**src/rtl/icache.sv**
```systemverilog
// rtl/icache.sv - direct-mapped read-only instruction cache, 8 sets x 128-bit lines
// Zero-wait hits in IDLE; a miss captures the line address and holds it through FILL.
module icache (
  input  logic         clk,
  input  logic         rst,
  input  logic         imem_read,
  input  logic [15:0]  imem_address,
  output logic         imem_resp,
  output logic [15:0]  imem_rdata,
  output logic         pmem_read,
  output logic [15:0]  pmem_address,
  input  logic         pmem_resp,
  input  logic [127:0] pmem_rdata
);

  typedef enum logic {IDLE, FILL} state_t;

  state_t       state, state_next;
  logic [7:0]   valid;
  logic [8:0]   tag_array  [8];
  logic [127:0] line_array [8];
  logic [15:0]  fill_address;

  logic [2:0]   offset;
  logic [2:0]   index;
  logic [8:0]   tag;
  logic         hit;
  logic         start_fill;
  logic         install;
  logic         unused_addr_lsb;

  assign offset          = imem_address[3:1];
  assign index           = imem_address[6:4];
  assign tag             = imem_address[15:7];
  assign unused_addr_lsb = imem_address[0];

  assign hit        = imem_read & valid[index] & (tag_array[index] == tag);
  assign start_fill = (state == IDLE) & imem_read & ~hit;
  assign install    = (state == FILL) & pmem_resp;
  assign imem_rdata = line_array[index][{offset, 4'b0000} +: 16];

  always_ff @(posedge clk or posedge rst) begin
    if (rst) begin
      state <= IDLE;
    end else begin
      state <= state_next;
    end
  end

  always_comb begin
    state_next = state;
    case (state)
      IDLE:    if (imem_read && !hit) state_next = FILL;
      FILL:    if (pmem_resp)         state_next = IDLE;
      default: state_next = IDLE;
    endcase
  end

  always_comb begin
    imem_resp    = 1'b0;
    pmem_read    = 1'b0;
    pmem_address = fill_address;
    case (state)
      IDLE:    imem_resp = hit;
      FILL:    pmem_read = 1'b1;
      default: ;
    endcase
  end

  always_ff @(posedge clk or posedge rst) begin
    if (rst) begin
      valid        <= '0;
      fill_address <= '0;
    end else begin
      if (start_fill) fill_address <= {tag, index, 4'b0000};
      if (install)    valid[fill_address[6:4]] <= 1'b1;
    end
  end

  // Tag and data storage carry no reset; the valid bits alone gate hits.
  always_ff @(posedge clk) begin
    if (install) begin
      tag_array[fill_address[6:4]]  <= fill_address[15:7];
      line_array[fill_address[6:4]] <= pmem_rdata;
    end
  end

endmodule

```
**config.mk**
```make
export PLATFORM = asap7
export DESIGN_NAME = icache
export DESIGN_NICKNAME = d
export VERILOG_FILES = /design/src/rtl/icache.sv
export SDC_FILE = /design/constraint.sdc
export NUM_CORES = 1
export LEC_CHECK = 0
export BUFFER_PORTS_ARGS = -buffer_cell BUFx2_ASAP7_75t_R
export CAP_MARGIN = 20
export CORE_UTILIZATION = 45
export CORNER = TC
export DETAILED_ROUTE_END_ITERATION = 8
export PLACE_DENSITY = 0.67
export SLEW_MARGIN = 15
export SYNTH_ARGS = -nofsm -noshare
export SYNTH_HDL_FRONTEND = slang
export SYNTH_SLANG_ARGS = --single-unit
export TNS_END_PERCENT = 100
```
**constraint.sdc**
```tcl
# times in ps, capacitances in fF
create_clock -name clk -period 400 [get_ports clk]
set_input_delay 40 -clock clk [delete_from_list [all_inputs] [get_ports clk]]
set_output_delay 40 -clock clk [all_outputs]
set_load 10 [all_outputs]
```
; Word-level counts from Yosys, hierarchy flattened
; Memory sizes are Yosys's and may differ from the RTL's.
; Cells that the tools add are included.
[classes]
n_lt_le_gt_ge = 3
n_eq_ne = 1
shifts = 1
mux = 11
bitwise_logic = 8
n_reduce_logical = 3
[op_table]
columns = op, n
row1 = $shiftx A128 B8 Y16, 1
row2 = $eq A9 B9 Y1, 1
row3 = $lt A3 B4 Y1 const B, 2
row4 = $mux W1, 8
row5 = $or A8 B8 Y8, 1
row6 = $and A1 B1 Y1, 5
row7 = $bmux W1 S3, 1
row8 = $demux W1 S3, 1
row9 = $ge A3 B1 Y1 const B, 1
row10 = $logic_and A1 B1 Y1, 2
row11 = $not A1 Y1, 2
row12 = $pmux W1 S2, 1
row13 = $logic_not A1 Y1, 1
[totals]
reg_bits = 21
ramBits = 1096
input_bits = 148
output_inout_bits = 34
wordCells = 32
mem_count = 2
[memory_table]
columns = memory, words, width, read_ports, rd_clocked_by_memory_dff, write_ports, line
row1 = line_array, 8, 128, 1, 0, 1, 21  ; logic [127:0] line_array [8];
row2 = tag_array, 8, 9, 1, 0, 1, 20  ; logic [8:0] tag_array [8];

; Logic depth before layout (Yosys ltp)
; Gate-level depths: netlist of run 1.
[depth]
depth_word = 8
ltp_mapped = 13
mapped_depth_nobuf = 8

; Worst setup path before layout of run 1
; No wires, ideal clock.
[synth_timing]
path_type = input to output
from = input imem_address[5]
to = output imem_rdata[13]
t_arrival_ps = 345.5
required_time_ps = 360.0
path_slack_ps = 14.5
stages = 11
n_path_buf = 5
cell_sequence = BUFx6f BUFx12f BUFx12f BUFx12f BUFx3 OA211x2 AO21x1 OA211x2 OR3x1 OA211x2 AO21x1
[synth_via]
elab_chain_len = 2
[synth_rtl]
columns = element, line
row1 = from (decl), 7  ; input logic [15:0] imem_address,
row2 = $mem_v2 Z8 W128, -
row3 = $shiftx A128 B8 Y16, 40  ; assign imem_rdata = line_array[index][{offset, 4'b0000} +: 16];
row4 = to (decl), 9  ; output logic [15:0] imem_rdata,
; Every way passes these cells.

; Worst setup path in the final report of run 1
[layout_timing]
from = memory line_array[7][24]
to = output imem_rdata[8]
[layout_via]
elab_chain_len = 2
[layout_rtl]
columns = element, line
row1 = from (decl), 21
row2 = $mem_v2 Z8 W128, -
row3 = $shiftx A128 B8 Y16, 40
; Every way passes these cells.

==> run_results.csv, run 1 <==
group,metric,value,unit
grt,grt_max_degree,90,
sta,min_period,476,ps
routing,vias,55900,
grt,grt_use_total,12.1,%
worst_setup_path,start_kind,"register",
logic_synthesis,yosysTopAreaCell,"DFFHQNx1",
grt,grt-ovfl-total,0,
logic_synthesis,synth_warnings,1,
worst_setup_path,arrival,436,ps
floorplanning,die_area,1840,um2
grt,grt_pass1_wl,28.3,mm
worst_setup_path,worstSetupEndpointType,"output port",
logic_synthesis,ys_top_cells_by_count,"1,229 x AO21x1, 1,096 x DFFHQNx1, 598 x NOR2x1",
floorplanning,die-height,42.8,um
placement,portBuffers,176,
finish,n_fill_cell,8544,
finish,insertedDiodeCount,0,
worst_hold_path,hold_start,"pmem_rdata[62]",
sta,slew_headroom,28.6,%
sta,clock.fmax,2.10,GHz
logic_synthesis,synthMostInstantiatedCell,"AO21x1",
logic_synthesis,synth_cells,6063,
clock_network,tritoncts,"done",
sta,tightest_slew,229,ps
power_and_ir_drop,ir_worst_vdd,7.33,mV
clock_network,clock_sinks,1117,
worst_setup_path,cp_max_fo,2,
job,drv_cap,0,
power_and_ir_drop,p_leak,745,nW
worst_setup_path,r2r_end,"line_array[6][56]$_DFFE_PP_",
floorplanning,io_pins,182,
clock_network,htree_levels,2,
clock_network,cts_buffer_depth,3,
clock_network,clock-root-buffer,"BUFx8",
routing,wire_per_inst,2.68,um
sta,holdWs,8.81,ps
routing,drt_wl_total,19.2,mm
power_and_ir_drop,power_density,16900,nW/um2
logic_synthesis,ys_async_sr_fraction,1.88,%
logic_synthesis,synth_top_area_share,42.6,%
worst_hold_path,hold_end,"line_array[6][62]$_DFFE_PP_",
logic_synthesis,ys_seq_elements,1117,
worst_setup_path,rr_startpoint,"pmem_address[4]$_DFFE_PP0P_",
floorplanning,core,1650,um2
worst_setup_path,reg2reg_slack,16,ps
routing,viasPerCell,7.83,
routing,dr_wl_m3,9.32,mm
run_status,outcome,"finished with violations",
sta,rsz0062_at_grt,"yes",
logic_synthesis,seq_area_frac_synth,43.6,%
worst_setup_path,worst-r2r-cell-count,7,
routing,drtPass1Iterations,5,
routing,drt-m2-wl,7.47,mm
placement,place_hpwl,12.0,mm
sta,setup_viol,17,
worst_hold_path,hold_path_class,"input pin to register",
finish,nNetsFinal,6869,
clock_network,cts_buffers,59,
sta,finalCritPeriodShare,119,%
routing,drc,0,
sta,hold_violations,0,
floorplanning,std_cell_rows,150,
placement,gp_congestion,0.582,
logic_synthesis,yosys_most_used_dff,"DFFHQNx1",
finish,final_layout_size_suffix_gt1_share,33.0,%
logic_synthesis,netlist_area,751,um2
placement,dpl_cell_area,770,um2
clock_network,clkTransAtPathRegs,21,ps
finish,fin_util,51.1,%
logic_synthesis,synth_area_leaders,"DFFHQNx1 43%, AO21x1 14%, OA211x2 7.8%, NOR2x1 7.0%, NAND2x1 6.5%",
worst_setup_path,cp.required,360,ps
routing,ant_nets,0,
logic_synthesis,ys_types,30,
grt,grt_pass1_vias,49100,
worst_hold_path,whs_path_depth,5,
clock_network,clk_latency,113,ps
floorplanning,die_w,42.8,um
floorplanning,start_util,45.5,%
sta,setup_ws,-75.5,ps
routing,top_layer_used,"M5",
routing,drtIter0Drc,1328,
run_status,violations,"setup timing",
sta,skew,12.7,ps
sta,slew_violations,0,
finish,area_growth,12.4,%
finish,fin_area,844,um2
worst_setup_path,critPathKind,"register to output port",
routing,route.m4.wl,1.95,mm
logic_synthesis,syn_area_per_cell,0.124,um2
==> cells by family (layout without fill, tap and decap cells) <==
| group | after synthesis | in the layout | synth area share, % |
|---|---|---|---|
| DFF | 1117 | 1117 | 43.6 |
| xor gates and xnor gates | 4 | 4 | 0.0854 |
| AOI/OAI and AO/OA | 1902 | 1902 | 24.6 |
| and+or+nand+nor | 1993 | 1993 | 23.2 |
| other | 2 | 25 | 0.0117 |
| buffers and inverters | 1045 | 1728 | 8.44 |
==> power breakdown <==
group / internal, mW / total (mW) / leakage (nW) / switching [mW]
clock: 1.30 / 2.48 / 39.1 / 1.18
combinational: 2.62 / 4.57 / 452 / 1.94
sequential: 6.24 / 7.18 / 254 / 0.941
==> worst max-delay path by stage <==
stage                                 from             end  cells past startpoint
2_1_floorplan              imem_address[5]  imem_rdata[13]                     11
3_3_place_gp               imem_address[5]   imem_rdata[1]                     11
3_5_place_dp               imem_address[5]  imem_rdata[15]                     12
4_1_cts        line_array[6][27]$_DFFE_PP_  imem_rdata[11]                      8
5_1_grt        line_array[6][27]$_DFFE_PP_  imem_rdata[11]                      8
6_report       line_array[7][24]$_DFFE_PP_   imem_rdata[8]                      8
==> per-layer routing <==
metal / track usage [%] / vias up
M1: - / 21400
M7: 0 / -
M5: 1.85 / 0
M4: 1.84 / 273
M3: 25.2 / 3341
M6: 0 / 0
M2: 29.9 / 30900
==> area by class of cell <==
| type | count | area [um2] | share of cell area, % |
|---|---|---|---|
| multi-input combinational | 3899 | 360 | 42.6 |
| sequential | 1117 | 328 | 38.8 |
| timing repair buffer | 1070 | 94.2 | 11.2 |
| clock buffer | 101 | 24.8 | 2.94 |
| inverter | 549 | 24.2 | 2.86 |
| tap | 376 | 11.0 | 1.30 |
| clock inverter | 8 | 1.33 | 0.157 |
| tie | 25 | 1.09 | 0.130 |
==> timing repair <==
item	4_1_cts	5_1_grt
resized for setup	58	0
endpoints found under the setup margin	17	17
pin swaps	17	3
setup buffers	29	4
hold buffers	594	0
endpoints found under the hold margin	1059	0
gates cloned	0	0
==> stage by stage <==
step	setup WS [ps]	instances	setup TNS, ps	total power, mW
floorplan	14.5	6086	0	10.9
global placement	-36.4	6409	-605	11.4
detailed placement	-37.7	6409	-662	11.4
CTS	-83.8	7141	-1118	14.2
global route	-88.8	7145	-1224	14.6
finish	-75.5	7145	-984	14.2
==> flip-flops by register name, summed over array words and instances (netlist names) <==
name,count
line_array,1024
tag_array,72
pmem_address,12
valid,8
state,1
==> worst max-delay path, stage by stage (launching register included) <==
cell and delay [ps]:
DFFHQNx1 60, NAND2x1 10, OA211x2 35, OR3x1 29, OA211x2 35, OR3x1 42
OA211x2 44, AO21x2 32, BUFx6f 27
==> cells in the final DEF (no fill, tap or decap), types with 3 or more instances in the layout <==
cell type,synthesis,final
AO21x2,10,13
BUFx3,52,167
AOI21x1,10,10
INVx3,0,3
BUFx16f,0,55
BUFx8,0,9
TIEHIx1,1,21
XNOR2x2,4,4
OR2x2,8,8
OA211x2,502,502
OAI21x1,3,3
INVx5,0,4
BUFx4f,7,9
INVx1,548,545
DFFHQNx1,1096,1096
BUFx6f,13,136
OA21x2,118,118
AO21x1,1229,1226
OR3x1,216,213
AND2x2,399,399
AO32x1,12,12
AOI22x1,14,14
TIELOx1,1,4
AND3x1,202,202
BUFx10,0,23
BUFx24,0,9
BUFx2,418,763
NAND2x1,562,562
NOR2x1,598,598
AO221x1,4,4
DFFASRHQNx1,21,21
OR3x2,0,3
AND4x1,6,5
Note: power is estimated with default switching activity, not from simulation.
==> run 2, diff against run 1 <==
- CTS_BUF_LIST: default -> BUFx8_ASAP7_75t_R
==> run_results.csv, run 2 (synthesis gave the netlist of run 1 again) <==
group,metric,value,unit
run_status,outcome,"finished with violations",
run_status,violations,"setup timing",
finish,regArea,328,um2
routing,drtIter0Drc,1268,
clock_network,clock-root-buffer,"BUFx8",
placement,portBuffers,176,
worst_setup_path,cp_top_family,"compound AO/OA/AOI/OAI gates",
clock_network,cts_buffers,136,
worst_setup_path,arrival,426,ps
finish,fin_area,848,um2
power_and_ir_drop,pwr-share-clk,18.4,%
worst_setup_path,critPathMostFrequentCell,"OA211x2",
clock_network,clock_sinks,1117,
clock_network,clkTransAtPathRegs,16,ps
sta,finalCritPeriodShare,116,%
finish,final_layout_size_suffix_gt1_share,33.1,%
worst_setup_path,crit_buf_inv,1,
floorplanning,die_area,1840,um2
worst_setup_path,crit_cells,8,
placement,gp_congestion,0.582,
grt,use_m3,25.2,%
routing,drtPass1Iterations,6,
finish,multi_input_area,360,um2
worst_hold_path,hold_path_class,"input pin to register",
floorplanning,start_util,45.5,%
power_and_ir_drop,pwr-share-seq,50.0,%
job,drv_cap,0,
floorplanning,die_w,42.8,um
finish,n_fill_cell,8587,
sta,clock.fmax,2.15,GHz
sta,rsz0062_at_grt,"yes",
grt,grt_pass1_vias,49900,
finish,nNetsFinal,6908,
routing,ant_nets,0,
routing,viasPerCell,7.81,
worst_setup_path,cp_max_fo,2,
grt,use_m4,2.55,%
placement,dp_slack,-37.7,ps
worst_setup_path,critPathLaunch,"line_array[6][24]$_DFFE_PP_",
sta,skew,6.26,ps
worst_setup_path,cp_slowest_stage_delay,57,ps
power_and_ir_drop,total_power,14.4,mW
power_and_ir_drop,switchingPower,4.08,mW
grt,grt_max_degree,90,
worst_setup_path,start_kind,"register",
clock_network,cts_buffer_depth,3,
power_and_ir_drop,ir_worst_vdd,4.93,mV
sta,hold_violations,0,
grt,grt_use_m2,29.7,%
worst_setup_path,critPathCapture,"imem_rdata[8]",
floorplanning,std_cell_rows,150,
sta,tightest_slew,221,ps
sta,setup_viol,17,
power_and_ir_drop,combinationalPowerShare,31.7,%
sta,slew_headroom,30.8,%
clock_network,clk_latency,106,ps
worst_setup_path,reg2reg_slack,22,ps
power_and_ir_drop,power.internal,10.3,mW
clock_network,tritoncts,"done",
placement,dpl_cell_area,770,um2
finish,largest_reg_flops,1024,
finish,fin_util,51.3,%
sta,min_period,466,ps
floorplanning,die-height,42.8,um
worst_setup_path,r2r_end,"line_array[6][41]$_DFFE_PP_",
power_and_ir_drop,power_density,17000,nW/um2
worst_setup_path,rr_startpoint,"pmem_address[4]$_DFFE_PP0P_",
clock_network,htree_levels,4,
sta,slew_violations,0,
worst_setup_path,cp.required,360,ps
finish,final_cell_mix,"1,226 x AO21x1, 1,096 x DFFHQNx1, 711 x BUFx2",
floorplanning,io_pins,182,
worst_setup_path,critPathKind,"register to output port",
worst_setup_path,worst-r2r-cell-count,7,
sta,setup_ws,-65.6,ps
routing,drt_wl_total,19.3,mm
grt,grt_pass1_wl,28.6,mm
routing,wire_per_inst,2.68,um
finish,layout_commonest_cell,"AO21x1",
worst_setup_path,critPathSlowestCell,"DFFHQNx1",
power_and_ir_drop,switching_share,28.3,%
worst_setup_path,worstSetupEndpointType,"output port",
placement,place_hpwl,12.0,mm
finish,insertedDiodeCount,0,
floorplanning,core,1650,um2
worst_setup_path,crit_chain,"NAND2x1 > OA211x2 > OR3x1 > OA211x2 > OR3x1 > OA211x2 > AO21x2 > BUFx6f",
power_and_ir_drop,p_leak,746,nW
grt,top_usage_layer,"M2",
finish,area_growth,12.9,%
grt,grt-ovfl-total,0,
routing,vias,56400,
grt,grt_use_total,12.3,%
routing,drc,0,
[run 2: metrics by stage]
stage / TNS (ps) / hold slack, ps / cells
6_report: -820 / 11.3 / 7220
5_1_grt: -1118 / 2.48 / 7220
4_1_cts: -1007 / 0.371 / 7214
3_5_place_dp: -662 / 55.4 / 6409
3_3_place_gp: -605 / 55.0 / 6409
2_1_floorplan: 0 / 48.2 / 6086
[run 2: worst min-delay path, cell delays in order]
cell,delay [ps]
BUFx2,15
BUFx2,20
BUFx2,19
NOR2x1,9
BUFx2,17
AOI22x1,9
[run 2: metal layers]
metal	up-vias	wire, um	part of all wire, %
M3	3458	9330	48
M1	21500	-	-
M2	31100	7480	39
M6	0	6	0.031
M4	364	2030	11
M5	2	477	2.5
M7	-	0	0
[run 2: repair_timing]
item | 4_1_cts | 5_1_grt
hold buffers | 555 | 0
resized for setup | 58 | 0
endpoints found under the setup margin | 17 | 17
hold endpoints to repair | 1058 | 0
setup buffers | 28 | 6
pin swaps | 18 | 4
[run 2: worst min-delay path by stage]
stage,start,end,slack (ps),depth (start not counted)
2_1_floorplan,pmem_rdata[90],line_array[1][90]$_DFFE_PP_,48,1
3_3_place_gp,valid[6]$_DFFE_PP0P_,valid[6]$_DFFE_PP0P_,55,1
3_5_place_dp,valid[7]$_DFFE_PP0P_,valid[7]$_DFFE_PP0P_,55,1
4_1_cts,imem_address[10],pmem_address[10]$_DFFE_PP0P_,0.4,6
5_1_grt,imem_address[9],pmem_address[9]$_DFFE_PP0P_,2,6
6_report,imem_address[10],pmem_address[10]$_DFFE_PP0P_,11,6
[run 2: cell type report]
cell class              count  share of cell area [%]
flip-flops and latches   1117                    38.6
well taps                 376                    1.29
tie cells                  25                   0.129
repair buffers           1032                    10.8
clock inverters            52                   0.332
inverters                 549                    2.85
multi-input cells        3899                    42.5
clock buffers             170                    3.51
[run 2: power groups by stage]
stage | Sequential [mW] | Clock [mW] | Combinational [mW]
2_1_floorplan | 7.24 | 0 | 3.68
3_5_place_dp | 7.32 | 0 | 4.11
6_report | 7.20 | 2.65 | 4.56
5_1_grt | 7.28 | 2.77 | 4.79
4_1_cts | 7.20 | 2.66 | 4.52
3_3_place_gp | 7.32 | 0 | 4.08
==> run 3, diff against run 2 <==
- REMOVE_ABC_BUFFERS: default -> 1
==> run_results.csv, run 3 (synthesis gave the netlist of run 1 again) <==
group,metric,value,unit
run_status,outcome,"finished with violations",
run_status,violations,"setup timing",
routing,drt-m2-wl,7.19,mm
worst_hold_path,hold_path_class,"input pin to register",
sta,setup_tns,-630,ps
routing,viasPerCell,7.69,
worst_setup_path,critPathSlowestCell,"DFFHQNx1",
worst_setup_path,crit_cells,8,
clock_network,tritoncts,"done",
power_and_ir_drop,pwr-share-clk,18.3,%
routing,route.m4.wl,1.96,mm
floorplanning,start_util,45.5,%
finish,largest_reg_flops,1024,
placement,gp_congestion,0.561,
sta,hold_violations,0,
floorplanning,io_pins,182,
routing,top_layer_used,"M6",
routing,drtPass1Iterations,7,
grt,grt_pass1_vias,49700,
worst_setup_path,reg2reg_slack,10,ps
sta,finalCritPeriodShare,113,%
sta,clock.fmax,2.22,GHz
finish,n_fill_cell,8525,
floorplanning,die_area,1840,um2
worst_setup_path,critPathKind,"register to output port",
worst_setup_path,arrival,411,ps
worst_setup_path,worstSetupEndpointType,"output port",
grt,grt-ovfl-total,0,
worst_setup_path,crit_chain,"NAND2x1 > OA211x2 > OR3x1 > OA211x2 > OR3x1 > OA211x2 > AO21x2 > BUFx6f",
sta,setup_ws,-50.9,ps
routing,dr_wl_m3,8.90,mm
floorplanning,die-height,42.8,um
finish,final_layout_size_suffix_gt1_share,33.3,%
worst_setup_path,cp.required,360,ps
placement,place_hpwl,11.0,mm
worst_setup_path,start_kind,"register",
finish,layout_commonest_cell,"AO21x1",
grt,grt_use_total,11.7,%
routing,wire_per_inst,2.53,um
floorplanning,core,1650,um2
worst_hold_path,whs_path_depth,6,
placement,dp_slack,-39.2,ps
worst_hold_path,hold_end,"pmem_address[4]$_DFFE_PP0P_",
power_and_ir_drop,pwr-share-seq,50.2,%
power_and_ir_drop,ir_worst_vdd,4.83,mV
worst_setup_path,rr_startpoint,"pmem_address[5]$_DFFE_PP0P_",
sta,setup_viol,17,
worst_setup_path,cp_slowest_stage_delay,59,ps
finish,insertedDiodeCount,0,
routing,drc,0,
sta,rsz0062_at_grt,"yes",
sta,tightest_slew,275,ps
clock_network,htree_levels,4,
floorplanning,std_cell_rows,150,
routing,vias,55900,
routing,drt_wl_total,18.4,mm
routing,drtIter0Drc,1145,
power_and_ir_drop,combinationalPowerShare,31.6,%
power_and_ir_drop,p_leak,748,nW
finish,nNetsFinal,6944,
worst_setup_path,cp_top_family,"compound AO/OA/AOI/OAI gates",
sta,holdWs,15.3,ps
worst_setup_path,r2r_end,"line_array[2][70]$_DFFE_PP_",
placement,dpl_cell_area,770,um2
clock_network,clock-root-buffer,"BUFx8",
finish,area_growth,13.3,%
power_and_ir_drop,power_density,16900,nW/um2
clock_network,clk_latency,106,ps
power_and_ir_drop,power.internal,10.3,mW
clock_network,cts_buffer_depth,3,
sta,slew_violations,0,
grt,grt_max_degree,76,
placement,portBuffers,176,
worst_setup_path,critPathMostFrequentCell,"OA211x2",
power_and_ir_drop,switchingPower,4.04,mW
clock_network,clock_sinks,1117,
finish,fin_area,851,um2
power_and_ir_drop,switching_share,28.2,%
routing,ant_nets,0,
clock_network,clkTransAtPathRegs,15,ps
sta,skew,6.41,ps
grt,grt_pass1_wl,27.6,mm
job,drv_cap,0,
worst_setup_path,cp_max_fo,2,
worst_setup_path,worst-r2r-cell-count,7,
sta,min_period,451,ps
finish,final_cell_mix,"1,225 x AO21x1, 1,096 x DFFHQNx1, 710 x BUFx2",
floorplanning,die_w,42.8,um
worst_setup_path,crit_buf_inv,1,
clock_network,cts_buffers,138,
sta,slew_headroom,14.1,%
worst_hold_path,hold_start,"imem_read",
run 3: timing repair:
| item | CTS | global route |
|---|---|---|
| endpoints found under the hold margin | 1059 | 0 |
| cloned | 0 | 6 |
| gates resized for setup | 56 | 35 |
| hold buffers | 555 | 0 |
| setup buffers | 26 | 16 |
| endpoints found under the setup margin | 17 | 17 |
| pin swaps | 13 | 15 |
run 3: how the worst max path moves through the flow:
stage / slack [ps] / startpoint / end
global placement: -44 / imem_address[5] / imem_rdata[5]
floorplan: -802 / pmem_address[4]$_DFFE_PP0P_ / line_array[7][0]$_DFFE_PP_
finish: -51 / line_array[6][21]$_DFFE_PP_ / imem_rdata[5]
global route: -70 / line_array[6][29]$_DFFE_PP_ / imem_rdata[13]
CTS: -61 / line_array[6][29]$_DFFE_PP_ / imem_rdata[13]
detailed placement: -39 / imem_address[5] / imem_rdata[5]
run 3: final cells by class:
| type | count | area (um2) | area share [%] |
|---|---|---|---|
| Inverter | 549 | 24.2 | 2.85 |
| Tap cell | 376 | 11.0 | 1.29 |
| Clock inverter | 71 | 3.41 | 0.401 |
| Multi-Input combinational cell | 3899 | 360 | 42.3 |
| Clock buffer | 165 | 28.9 | 3.39 |
| Timing Repair Buffer | 1066 | 94.6 | 11.1 |
| Sequential cell | 1117 | 328 | 38.5 |
| Tie cell | 25 | 1.09 | 0.129 |
run 3: per-stage QoR:
stage / util (%) / std cells / power (mW)
finish: 51.5 / 7268 / 14.4
global route: 51.5 / 7268 / 14.8
CTS: 51.3 / 7247 / 14.3
detailed placement: 46.7 / 6430 / 11.4
global placement: 46.7 / 6430 / 11.4
floorplan: - / 5590 / 10.9
run 3: power by group through the flow:
stage	clock network, mW	registers [mW]	logic (mW)
after floorplan	0	7.23	3.63
after global placement	0	7.32	4.04
after detailed placement	0	7.32	4.08
after CTS	2.63	7.20	4.48
after global routing	2.75	7.28	4.77
final	2.62	7.20	4.53
run 3: worst min-delay path, cell delays in order:
cell	delay [ps]
BUFx2	13
BUFx2	17
NAND2x1	9
BUFx3	28
NOR2x1	15
AOI22x1	10
run 3: layer usage:
metal	GRT usage, %	vias to the layer above
M7	0	-
M4	2.27	346
M5	1.87	2
M6	0	0
M2	29.0	30800
M1	-	21600
M3	23.9	3217
